--- src/rtl/systolic_skew_feeder.sv ---
// Diagonal skew feeder: lane i of each accepted row is delayed i advance cycles, tile framed by s_last.
// Optional statistics outputs (stat_rows, stat_stalls) are enabled by defining SKEW_FEEDER_STATS_EN.
module systolic_skew_feeder #(
  parameter int unsigned NUM_PATHS  = 8,
  parameter int unsigned DATA_WIDTH = 16
) (
  input  logic                            clk,
  input  logic                            rst_n,
  input  logic                            s_valid,
  output logic                            s_ready,
  input  logic [NUM_PATHS*DATA_WIDTH-1:0] s_data,
  input  logic                            s_last,
  input  logic                            m_ready,
  output logic [NUM_PATHS-1:0]            m_valid,
  output logic [NUM_PATHS*DATA_WIDTH-1:0] m_data,
  output logic                            tile_done,
  output logic                            busy
`ifdef SKEW_FEEDER_STATS_EN
  ,
  output logic [31:0]                     stat_rows,
  output logic [31:0]                     stat_stalls
`endif
);

  localparam int unsigned CNT_W = (NUM_PATHS > 1) ? $clog2(NUM_PATHS) : 1;

  localparam logic [1:0] IDLE   = 2'd0;
  localparam logic [1:0] STREAM = 2'd1;
  localparam logic [1:0] DRAIN  = 2'd2;

  logic [1:0]       state;
  logic [1:0]       state_next;
  logic [CNT_W-1:0] drain_cnt;
  logic [CNT_W-1:0] drain_cnt_next;
  logic             done_next;
  logic             advance;
  logic             accept;

  // The whole skew array moves as one wavefront, gated only by downstream readiness.
  assign advance = m_ready;
  assign s_ready = rst_n & m_ready & (state != DRAIN);
  assign accept  = s_valid & s_ready;
  assign busy    = (state != IDLE) | (|m_valid);

  always_ff @(posedge clk) begin
    if (!rst_n) begin
      state     <= IDLE;
      drain_cnt <= '0;
      tile_done <= 1'b0;
    end else begin
      state     <= state_next;
      drain_cnt <= drain_cnt_next;
      tile_done <= done_next;
    end
  end

  // Drain counts the advances still needed for the last row to clear the deepest lane.
  always_comb begin
    state_next     = state;
    drain_cnt_next = drain_cnt;
    done_next      = 1'b0;
    case (state)
      IDLE, STREAM: begin
        if (accept) begin
          if (s_last) begin
            state_next     = DRAIN;
            drain_cnt_next = CNT_W'(NUM_PATHS - 1);
          end else begin
            state_next = STREAM;
          end
        end
      end
      DRAIN: begin
        if (advance) begin
          if (drain_cnt != '0) begin
            drain_cnt_next = drain_cnt - CNT_W'(1);
          end else begin
            done_next  = 1'b1;
            state_next = IDLE;
          end
        end
      end
      default: state_next = IDLE;
    endcase
  end

  // Lane i owns a chain of i+1 stages; bubbles carry zero data so invalid outputs read 0.
  for (genvar i = 0; i < NUM_PATHS; i++) begin : g_lane
    logic [i:0]                 vreg;
    logic [i:0][DATA_WIDTH-1:0] dreg;

    always_ff @(posedge clk) begin
      if (!rst_n) begin
        vreg <= '0;
        dreg <= '0;
      end else if (advance) begin
        vreg[0] <= accept;
        dreg[0] <= accept ? s_data[i*DATA_WIDTH +: DATA_WIDTH] : '0;
        for (int k = 1; k <= i; k++) begin
          vreg[k] <= vreg[k-1];
          dreg[k] <= dreg[k-1];
        end
      end
    end

    assign m_valid[i]                          = vreg[i];
    assign m_data[i*DATA_WIDTH +: DATA_WIDTH] = dreg[i];
  end

`ifdef SKEW_FEEDER_STATS_EN
  // Counters show their value during the tile_done cycle and restart from that cycle's activity.
  always_ff @(posedge clk) begin
    if (!rst_n) begin
      stat_rows   <= '0;
      stat_stalls <= '0;
    end else begin
      if (tile_done) begin
        stat_rows <= accept ? 32'd1 : 32'd0;
      end else if (accept && (stat_rows != '1)) begin
        stat_rows <= stat_rows + 32'd1;
      end
      if (tile_done) begin
        stat_stalls <= (!m_ready && busy) ? 32'd1 : 32'd0;
      end else if (!m_ready && busy && (stat_stalls != '1)) begin
        stat_stalls <= stat_stalls + 32'd1;
      end
    end
  end
`endif

endmodule

--- config.mk ---
export PLATFORM = asap7
export DESIGN_NAME = systolic_skew_feeder
export DESIGN_NICKNAME = d
export VERILOG_FILES = /design/src/rtl/systolic_skew_feeder.sv
export SDC_FILE = /design/constraint.sdc
export NUM_CORES = 1
export LEC_CHECK = 0
export ABC_AREA = 1
export BUFFER_PORTS_ARGS = -buffer_cell BUFx2_ASAP7_75t_R
export CORE_AREA = 1 1 25.5 25.7
export CORNER = TC
export CTS_CLUSTER_DIAMETER = 30
export CTS_CLUSTER_SIZE = 24
export DETAILED_ROUTE_END_ITERATION = 10
export DIE_AREA = 0 0 26.5 26.7
export HOLD_SLACK_MARGIN = 15.0
export PLACE_DENSITY = 0.79
export SLEW_MARGIN = 20
export SYNTH_ARGS = -nofsm -noshare
export SYNTH_HDL_FRONTEND = slang
export SYNTH_SLANG_ARGS = --single-unit
--- constraint.sdc ---
# times in ps, capacitances in fF
create_clock -name clk -period 380 [get_ports clk]
set_input_delay 76 -clock clk [delete_from_list [all_inputs] [get_ports clk]]
set_output_delay 76 -clock clk [all_outputs]
set_load 1 [all_outputs]
==> metrics.md, run 1 <==
| Metric | Value |
|---|---|
| Outcome | `finished, final reports clean` |
| Worst VDD drop | `3850 µV` |
| Hold slack | `23.9 ps` |
| Die width | `26.5 µm` |
| Reg2reg start | `state[1]$_SDFFE_PN0P_` |
| TritonCTS Buffers | `28` |
| IO buf count | `271` |
| Vias in the first global route | `19175` |
| Pwr Total | `3.52 mW` |
| Setup WS pre-CTS | `60.0 ps` |
| Worst path most repeated cell | `OR4x1` |
| Max-cap viol count | `0` |
| Largest net degree at the start of global routing | `207` |
| Initial core utilization | `56.1%` |
| Final Cell Area | `371 µm²` |
| Ranking of synthesized cells by area | `DFFHQNx1 51%, AOI21x1 16%, AO21x1 13%, BUFx2 6.3%, NOR2x1 3.6%` |
| Syn. warnings | `1` |
| Slew margin rel. | `a little under a third` |
| DP Area | `345 µm²` |
| Highest clock rate | `2.73 GHz` |
| Async SR Flop Fraction | `0%` |
| Routed vias/inst | `7.22` |
| Critical path peak fanout | `6` |
| Setup slack after layout | `13.2 ps` |
| I/O pins | `about 270` |
| Vias | `20237` |
| TNS Setup | `0 ps` |
| First drt pass iteration count | `4` |
| Syn-to-layout area delta | `9.92%` |
| Endpoints failing hold | `0` |
| Unique masters post-synth | `26` |
| First-pass GRT wire length | `9.10 mm` |
| Initial drt markers | `approximately 650` |
| Slew Limit Fails | `0` |
| Grt total ovfl | `0` |
| Num rows | `91` |
| N_diodes | `0` |
| Root Buffer | `BUFx8` |
| Core ar. | `601 µm²` |
| Yosys reg bits | `between 500 and 600` |
| Hold path cells | `4` |
| Worst-Margin Slew | `223 ps` |
| Mean Syn Cell Area | `about 0.14 µm²` |
| Crit path required time | `304 ps` |
| Crit start category | `flip-flop` |
| Cells after Synth | `2368` |
| Final WL | `around 5.5 mm` |
| CP Class | `flip-flop to output port` |
| CTS Sinks | `between 500 and 600` |
| HPWL after detailed placement | `3.56 mm` |
| Worst skew pair latency | `99 ps` |
| Routed wire per std cell | `1.97 µm` |
| Final period util | `96.5%` |
| DR DRC count | `0` |
| Count leader, synth | `DFFHQNx1` |
| Most common library cells after synthesis | `590 x DFFHQNx1, 502 x AO21x1, 454 x AOI21x1, 292 x BUFx2, 205 x INVx1` |
| FILL cells | `2733` |
| Worst Setup End Kind | `output port` |
| Biggest area consumer among synthesized cells | `DFFHQNx1` |
| Worst r2r path cells | `7` |
| Sequential area share after synthesis | `between 50% and 60%` |
| Critical path destination | `busy` |
| Syn Nets | `2501` |
| CTS tree | `done` |
| Final setup fails | `0` |
| Final-stage net count | `2755` |
| Layout cell share with drive strength beyond 1 | `between 20 and 25%` |
| Most used flip-flop cell after synthesis | `DFFHQNx1` |
| Worst Skew | `9.98 ps` |
| Worst setup path start | `state[1]$_SDFFE_PN0P_` |
| Share of the synthesized area in the top cell type | `between 50% and 60%` |
| Die ar. | `between 700 and 800 µm²` |
| Lkg Pwr | `310 nW` |
| Min Clock Period, post-route | `367 ps` |
| Slowest stage delay, CP | `81 ps` |
| P per Cell Area | `between 9000 and 10000 nW/µm²` |
| Post-DRT Antenna Nets | `0` |
| RSZ-0062 raised after global routing | `false` |
| Clk pin slew, worst setup/hold paths | `17 ps` |
| CP Cell Sequence | `INVx5 -> OR4x1 -> OR4x1 -> BUFx2` |
| H-tree Lvls | `1` |
| Worst EP arrival | `291 ps` |
| Reg2reg end | `g_lane[7].dreg[6]$_SDFFE_PN0P_` |
| Routability cong. | `0.552` |
| HP Class | `input port to flip-flop` |
| Die Ht | `26.7 µm` |
| Cell Area, Synth | `337 µm²` |
| Clock buffer depth | `3` |
| Flop2flop setup slack | `52 ps` |
| Slowest cell on the critical path | `DFFHQNx2` |
| Global Route Usage Sum | `under 10%` |
[sequential cells by signal, summed over array words and instances (netlist names)]
| signal | count |
|---|---|
| g_lane.vreg | 8 |
| drain_cnt | 3 |
| tile_done | 1 |
| g_lane.dreg | 464 |
| state | 2 |
| m_data | 112 |
[how the worst min path moves through the flow]
| stage | slack (ps) | startpoint | endpoint |
|---|---|---|---|
| final | 24 | s_last | state[1]$_SDFFE_PN0P_ |
| after global routing | 18 | s_last | state[1]$_SDFFE_PN0P_ |
| after CTS | 17 | s_last | state[1]$_SDFFE_PN0P_ |
| after detailed placement | 51 | g_lane[5].dreg[76]$_SDFFE_PN0P_ | g_lane[5].dreg[76]$_SDFFE_PN0P_ |
| after global placement | 51 | g_lane[2].dreg[30]$_SDFFE_PN0P_ | g_lane[2].dreg[30]$_SDFFE_PN0P_ |
| after floorplan | 50 | g_lane[2].dreg[29]$_SDFFE_PN0P_ | g_lane[2].dreg[29]$_SDFFE_PN0P_ |
[per-stage QoR]
stage	util, %	instances
floorplan	-	2368
global placement	57.5	2564
detailed placement	57.5	2564
CTS	61.5	2801
global route	61.7	2804
finish	61.7	2804
[metal layers]
metal	global-route usage [%]	wire length (µm)	up-vias
M7	0	0	-
M6	0	0	0
M5	2.13	202	0
M4	1.85	379	209
M3	19.3	2780	814
M2	21.8	2170	10976
M1	-	-	8238
[cell families after synthesis]
group	Yosys count	share of synthesized area (%)
AO/OA/AOI/OAI	1055	32.7
flip-flops	590	51.0
buffers and inverters	517	10.1
AND/OR/NAND/NOR	206	6.20
[cell type report]
type,instances,area (µm²),area share (%)
flip-flops and latches,590,172,46.4
multi-input cells,1261,131,35.4
repair buffers,533,43.9,11.8
inverters,208,9.32,2.51
clock buffers,29,8.86,2.39
well taps,182,5.31,1.43
clock inverters,1,0.146,0.0393
[repair_timing]
item,4_1_cts,5_1_grt
setup buffers,1,0
endpoints found under the setup margin,1,0
hold endpoints to repair,133,0
hold buffers,206,0
gates resized for setup,1,0
[placed cells by master (no fill, tap or decap), types with 2 or more instances in the layout]
| cell type | netlist | final |
|---|---|---|
| DFFHQNx1 | 590 | 589 |
| AO21x1 | 502 | 502 |
| BUFx2 | 292 | 476 |
| AOI21x1 | 454 | 454 |
| INVx1 | 205 | 204 |
| NOR2x1 | 137 | 137 |
| AOI22x1 | 75 | 75 |
| AND2x4 | 41 | 41 |
| BUFx3 | 3 | 27 |
| BUFx16f | 0 | 26 |
| OA21x2 | 16 | 16 |
| BUFx6f | 2 | 16 |
| AND2x2 | 14 | 14 |
| OAI21x1 | 7 | 7 |
| BUFx24 | 0 | 7 |
| BUFx10 | 0 | 6 |
| NAND3x1 | 4 | 4 |
| BUFx8 | 0 | 4 |
| OR4x1 | 3 | 3 |
| NAND2x2 | 2 | 2 |
| INVx8 | 0 | 2 |
[report_power, final]
part	total (mW)	switching [mW]	internal, mW
Combinational	0.442	0.237	0.205
Sequential	2.01	0.0662	1.94
Clock	1.07	0.572	0.500
[worst max-delay path, delay by kind of cell, from the launching register on]
| kind | cells | cell delay [ps] |
|---|---|---|
| buffers and inverters | 2 | 36 |
| flip-flops | 1 | 81 |
| AND/OR/NAND/NOR | 2 | 74 |
(Power assumes the default switching activity.)
==> run 2: changes to the inputs <==
SETUP_SLACK_MARGIN = 15.0   (was default)
==> metrics.md, run 2 (same netlist as run 1, synthesis figures left out) <==
| Metric | Value |
|---|---|
| Final-stage net count | `2757 (was 2755)` |
| Worst Setup End Kind | `output port (unchanged)` |
| Max reg flops | `464 (unchanged)` |
| P per Cell Area | `9500 nW/µm² (about the same)` |
| Register bank with the most flops | `g_lane.dreg (unchanged)` |
| TritonCTS Buffers | `28 (unchanged)` |
| First drt pass iteration count | `4 (unchanged)` |
| HP Class | `input port to flip-flop (unchanged)` |
| Worst Skew | `9.95 ps (was 9.98 ps)` |
| Die ar. | `708 µm² (unchanged)` |
| Routed wire per std cell | `1.97 µm (about the same)` |
| DP Area | `345 µm² (unchanged)` |
| Endpoints failing hold | `0 (unchanged)` |
| Worst VDD drop | `3840 µV (was 3850 µV)` |
| HPWL after detailed placement | `3.56 mm (unchanged)` |
| Max-cap viol count | `0 (unchanged)` |
| Final Cell Area | `371 µm² (about the same)` |
| Worst skew pair latency | `99 ps (about the same)` |
| Pwr Total | `3.52 mW (about the same)` |
| Most frequent cells in the layout | `589 x DFFHQNx1, 502 x AO21x1, 476 x BUFx2 (unchanged)` |
| Num rows | `91 (unchanged)` |
| Outcome | `finished, final reports clean (unchanged)` |
| Clock buffer depth | `3 (unchanged)` |
| CTS tree | `done (unchanged)` |
| M3 WL | `2.78 mm (unchanged)` |
| Slew Limit Fails | `0 (unchanged)` |
| Crit path required time | `304 ps (about the same)` |
| Highest clock rate | `2.84 GHz (was 2.73 GHz)` |
| Hold slack | `23.5 ps (was 23.9 ps)` |
| Initial core utilization | `56.1% (unchanged)` |
| Layout cell share with drive strength beyond 1 | `24.5% (about the same)` |
| Vias | `20258 (was 20237)` |
| Placed Cells | `2564 (unchanged)` |
| IO buf count | `271 (unchanged)` |
| Critical path peak fanout | `3 (was 6)` |
| H-tree Lvls | `1 (unchanged)` |
| DR DRC count | `0 (unchanged)` |
| TNS Setup | `0 ps (unchanged)` |
| Final setup fails | `0 (unchanged)` |
| DRT M2 WL | `2.18 mm (was 2.17 mm)` |
| Routed vias/inst | `7.22 (about the same)` |
| Post-DRT Antenna Nets | `0 (unchanged)` |
| CTS Sinks | `590 (unchanged)` |
| Grt total ovfl | `0 (unchanged)` |
| Worst-Margin Slew | `230 ps (was 223 ps)` |
| Initial drt markers | `681 (was 645)` |
| Core ar. | `601 µm² (unchanged)` |
| CP Class | `flip-flop to output port (unchanged)` |
| Syn-to-layout area delta | `9.97% (was 9.92%)` |
| Crit start category | `flip-flop (unchanged)` |
| Largest net degree at the start of global routing | `207 (unchanged)` |
| Fin cells | `2806 (was 2804)` |
| First-pass GRT wire length | `9.11 mm (was 9.10 mm)` |
| Slew margin rel. | `28.2% (was 30.2%)` |
| Die width | `26.5 µm (unchanged)` |
| Global Route Usage Sum | `9.26% (about the same)` |
| N_diodes | `0 (unchanged)` |
| Final period util | `92.6% (was 96.5%)` |
| Root Buffer | `BUFx8 (unchanged)` |
| Final WL | `5.53 mm (about the same)` |
| Vias in the first global route | `19183 (was 19175)` |
| Worst EP arrival | `276 ps (was 291 ps)` |
| Routability cong. | `0.552 (unchanged)` |
| Clk pin slew, worst setup/hold paths | `18 ps (was 17 ps)` |
| I/O pins | `272 (unchanged)` |
| RSZ-0062 raised after global routing | `false (unchanged)` |
| Routed wl M4 | `369 µm (was 379 µm)` |
| Lkg Pwr | `311 nW (was 310 nW)` |
| Die Ht | `26.7 µm (unchanged)` |
| Most common cell after layout, fill and taps aside | `DFFHQNx1 (unchanged)` |
| Min Clock Period, post-route | `352 ps (was 367 ps)` |
## run 2: cell types whose count changed in the layout (fill, tap and decap cells not counted)
cell	previous run	this run
BUFx3	27	29
## run 2: worst paths after layout
check	start	to	slack [ps]	depth (start not counted)
worst max-delay path	state[0]$_SDFFE_PN0P_	busy	28	4
worst min-delay path	s_last	state[1]$_SDFFE_PN0P_	24	4
worst max register to register	state[0]$_SDFFE_PN0P_	g_lane[1].dreg[7]$_SDFFE_PN0P_	69	7
worst min register to register	g_lane[7].dreg[38]$_SDFFE_PN0P_	g_lane[7].dreg[38]$_SDFFE_PN0P_	51	1
## run 2: worst max-delay path, cell delays in order (launching register included)
cell      delay, ps
DFFHQNx1         58
INVx1            24
OR4x1            41
OR4x1            33
BUFx2            21
## run 2: report_power, final
group / switching [mW] / internal [mW]
registers: 0.0660 / 1.95
clock network: 0.572 / 0.500
logic: 0.237 / 0.205
total: 0.875 / 2.65
## run 2: per-layer routing
metal  share of wire (%)  up-vias  GRT usage, %
M1                     -     8242             -
M2                    39    11013          21.8
M3                    50      793          19.3
M4                   6.7      210          1.85
M5                   3.7        0          2.13
M6                     0        0             0
M7                     0        -             0
## run 2: cell type report
class                           count  area [µm²]
Timing Repair Buffer              535        44.0
Multi-Input combinational cell   1261         131
Fill cell                        2733         230
Sequential cell                   590         172
Tap cell                          182        5.31
Clock inverter                      1       0.146
Clock buffer                       29        8.86
Inverter                          208        9.32
## run 2: stage by stage
stage / util [%] / setup slack, ps
after floorplan: - / 128
after global placement: 57.5 / 63.7
after detailed placement: 57.5 / 60.0
after CTS: 61.5 / 17.1
after global routing: 61.7 / 15.0
final: 61.7 / 28.1
## run 2: timing repair
action                                 in CTS  in global routing
endpoints found under the hold margin     133                  0
pin swaps                                   0                  0
setup endpoints to repair                   2                  1
setup buffers                               2                  1
resized for setup                           1                  0
hold buffers                              206                  0
==> run 3: changes to the inputs <==
clock period = 355 ps   (was 380 ps; I/O delays follow)
==> metrics.md, run 3 (same netlist as run 1, synthesis figures left out) <==
| Metric | Value |
|---|---|
| Outcome | `finished, final reports clean (unchanged)` |
| Vias in the first global route | `19198 (was 19183)` |
| Endpoints failing hold | `0 (unchanged)` |
| Clk pin slew, worst setup/hold paths | `19 ps (was 18 ps)` |
| First-pass GRT wire length | `9.05 mm (was 9.11 mm)` |
| M3 WL | `2.77 mm (was 2.78 mm)` |
| Routed vias/inst | `7.17 (was 7.22)` |
| Worst Setup End Kind | `output port (unchanged)` |
| DRT M2 WL | `2.15 mm (was 2.18 mm)` |
| Worst-Margin Slew | `214 ps (was 230 ps)` |
| Final setup fails | `0 (unchanged)` |
| Die ar. | `708 µm² (unchanged)` |
| TNS Setup | `0 ps (unchanged)` |
| Die width | `26.5 µm (unchanged)` |
| H-tree Lvls | `1 (unchanged)` |
| HPWL after detailed placement | `3.59 mm (was 3.56 mm)` |
| Most common cell after layout, fill and taps aside | `DFFHQNx1 (unchanged)` |
| Post-DRT Antenna Nets | `0 (unchanged)` |
| Hold slack | `21.6 ps (was 23.5 ps)` |
| Worst VDD drop | `5000 µV (was 3840 µV)` |
| First drt pass iteration count | `4 (unchanged)` |
| Die Ht | `26.7 µm (unchanged)` |
| Grt total ovfl | `0 (unchanged)` |
| Layout cell share with drive strength beyond 1 | `24.5% (about the same)` |
| Final period util | `95.8%` |
| P per Cell Area | `10200 nW/µm² (was 9500 nW/µm²)` |
| N_diodes | `0 (unchanged)` |
| Crit start category | `flip-flop (unchanged)` |
| Global Route Usage Sum | `9.22% (was 9.26%)` |
| Lkg Pwr | `308 nW (was 311 nW)` |
| DR DRC count | `0 (unchanged)` |
| Initial drt markers | `593 (was 681)` |
| TritonCTS Buffers | `28 (unchanged)` |
| Slew margin rel. | `33.3% (was 28.2%)` |
| Buffers and inverters on the worst path | `2 (unchanged)` |
| HP Class | `input port to flip-flop (unchanged)` |
| Max reg flops | `464 (unchanged)` |
| Routed wl M4 | `410 µm (was 369 µm)` |
| RSZ-0062 raised after global routing | `true (was false)` |
| Root Buffer | `BUFx8 (unchanged)` |
| Initial core utilization | `56.1% (unchanged)` |
| CP Cell Sequence | `INVx1 -> OR4x1 -> OR4x1 -> BUFx3 (was INVx1 -> OR4x1 -> OR4x1 -> BUFx2)` |
| Core ar. | `601 µm² (unchanged)` |
| Most frequent cells in the layout | `589 x DFFHQNx1, 502 x AO21x1, 474 x BUFx2 (was 589 x DFFHQNx1, 502 x AO21x1, 476 x BUFx2)` |
| Slowest cell on the critical path | `DFFHQNx1 (unchanged)` |
| Num rows | `91 (unchanged)` |
| Highest clock rate | `just under 3 GHz` |
| Final WL | `5.52 mm (was 5.53 mm)` |
| Worst Skew | `11.5 ps (was 9.95 ps)` |
| CTS Sinks | `590 (unchanged)` |
| Final-stage net count | `2755 (was 2757)` |
| Vias | `20110 (was 20258)` |
| IO buf count | `271 (unchanged)` |
| Critical path peak fanout | `3 (unchanged)` |
| Worst skew pair latency | `100 ps (was 99 ps)` |
| Min Clock Period, post-route | `340 ps` |
| FILL cells | `2724 (was 2733)` |
| Routed wire per std cell | `1.97 µm (about the same)` |
| Register bank with the most flops | `g_lane.dreg (unchanged)` |
| Max-cap viol count | `0 (unchanged)` |
| Slowest stage delay, CP | `57 ps (was 58 ps)` |
| Syn-to-layout area delta | `9.52% (was 9.97%)` |
| Largest net degree at the start of global routing | `139 (was 207)` |
| CTS tree | `done (unchanged)` |
| Worst EP arrival | `269 ps (was 276 ps)` |
| CP Class | `flip-flop to output port (unchanged)` |
| Routability cong. | `0.553 (was 0.552)` |
| Slew Limit Fails | `0 (unchanged)` |
| Worst path most repeated cell | `OR4x1 (unchanged)` |
| Crit path max-delay family | `simple AND/OR/NAND/NOR gates (unchanged)` |
| I/O pins | `272 (unchanged)` |
| Crit path required time | `284 ps (was 304 ps)` |
| Clock buffer depth | `3 (unchanged)` |
==> run 3: per-layer routing <==
metal / global-route usage [%] / share of wire, % / up-vias
M1: - / - / 8238
M2: 21.5 / 39 / 10867
M3: 19.2 / 50 / 802
M4: 2.08 / 7.4 / 203
M5: 2.00 / 3.5 / 0
M6: 0 / 0 / 0
M7: 0 / 0 / -
==> run 3: timing repair <==
item                                    in CTS  in global routing
pin swaps                                    2                  1
setup buffers                                4                  3
hold buffers                               205                  0
hold endpoints to repair                   130                  0
gates resized for setup                      3                  0
endpoints found under the setup margin       2                  2
==> run 3: worst register-to-register path, stage delays in order, from the launching register on <==
cell and delay, ps:
DFFHQNx2 71, INVx5 15, NAND2x2 17, NAND2x2 20
NOR2x2 19, BUFx10 32, AOI22x1 67, NOR2x1 16
==> run 3: power by group <==
group,internal [mW],switching (mW),leakage (nW)
Clock,0.535,0.613,14.2
Sequential,2.08,0.0707,132
Combinational,0.214,0.253,162
Total,2.83,0.936,308
==> run 3: path summary, 6_finish.rpt <==
path                                         from                         endpoint  slack [ps]  cells past startpoint
setup / recovery   g_lane[1].vreg[0]$_SDFFE_PN0P_                             busy          15                      4
hold / removal                         s_data[68]   g_lane[4].dreg[4]$_SDFFE_PN0P_          22                      5
setup reg to reg            state[1]$_SDFFE_PN0P_   g_lane[5].dreg[8]$_SDFFE_PN0P_          89                      7
hold reg to reg   g_lane[6].dreg[32]$_SDFFE_PN0P_  g_lane[6].dreg[32]$_SDFFE_PN0P_          50                      1
==> run 3: layout make-up <==
type	instances	area [µm²]	area share [%]
multi-input combinational	1261	131	35.5
inverter	208	9.33	2.52
tap	182	5.31	1.44
clock inverter	1	0.146	0.0395
clock buffer	29	8.86	2.40
timing repair buffer	533	42.5	11.5
sequential	590	172	46.6
==> run 3: metrics by stage <==
| stage | instance area (µm²) | std cells | power [mW] | utilization [%] | setup slack, ps |
|---|---|---|---|---|---|
| floorplan | 337 | 2368 | 2.58 | - | 108 |
| global placement | 345 | 2562 | 2.64 | 57.4 | 71.8 |
| detailed placement | 345 | 2562 | 2.65 | 57.4 | 67.5 |
| CTS | 369 | 2801 | 3.78 | 61.4 | 7.12 |
| global route | 370 | 2804 | 3.86 | 61.5 | 4.78 |
| finish | 370 | 2804 | 3.77 | 61.5 | 15.0 |
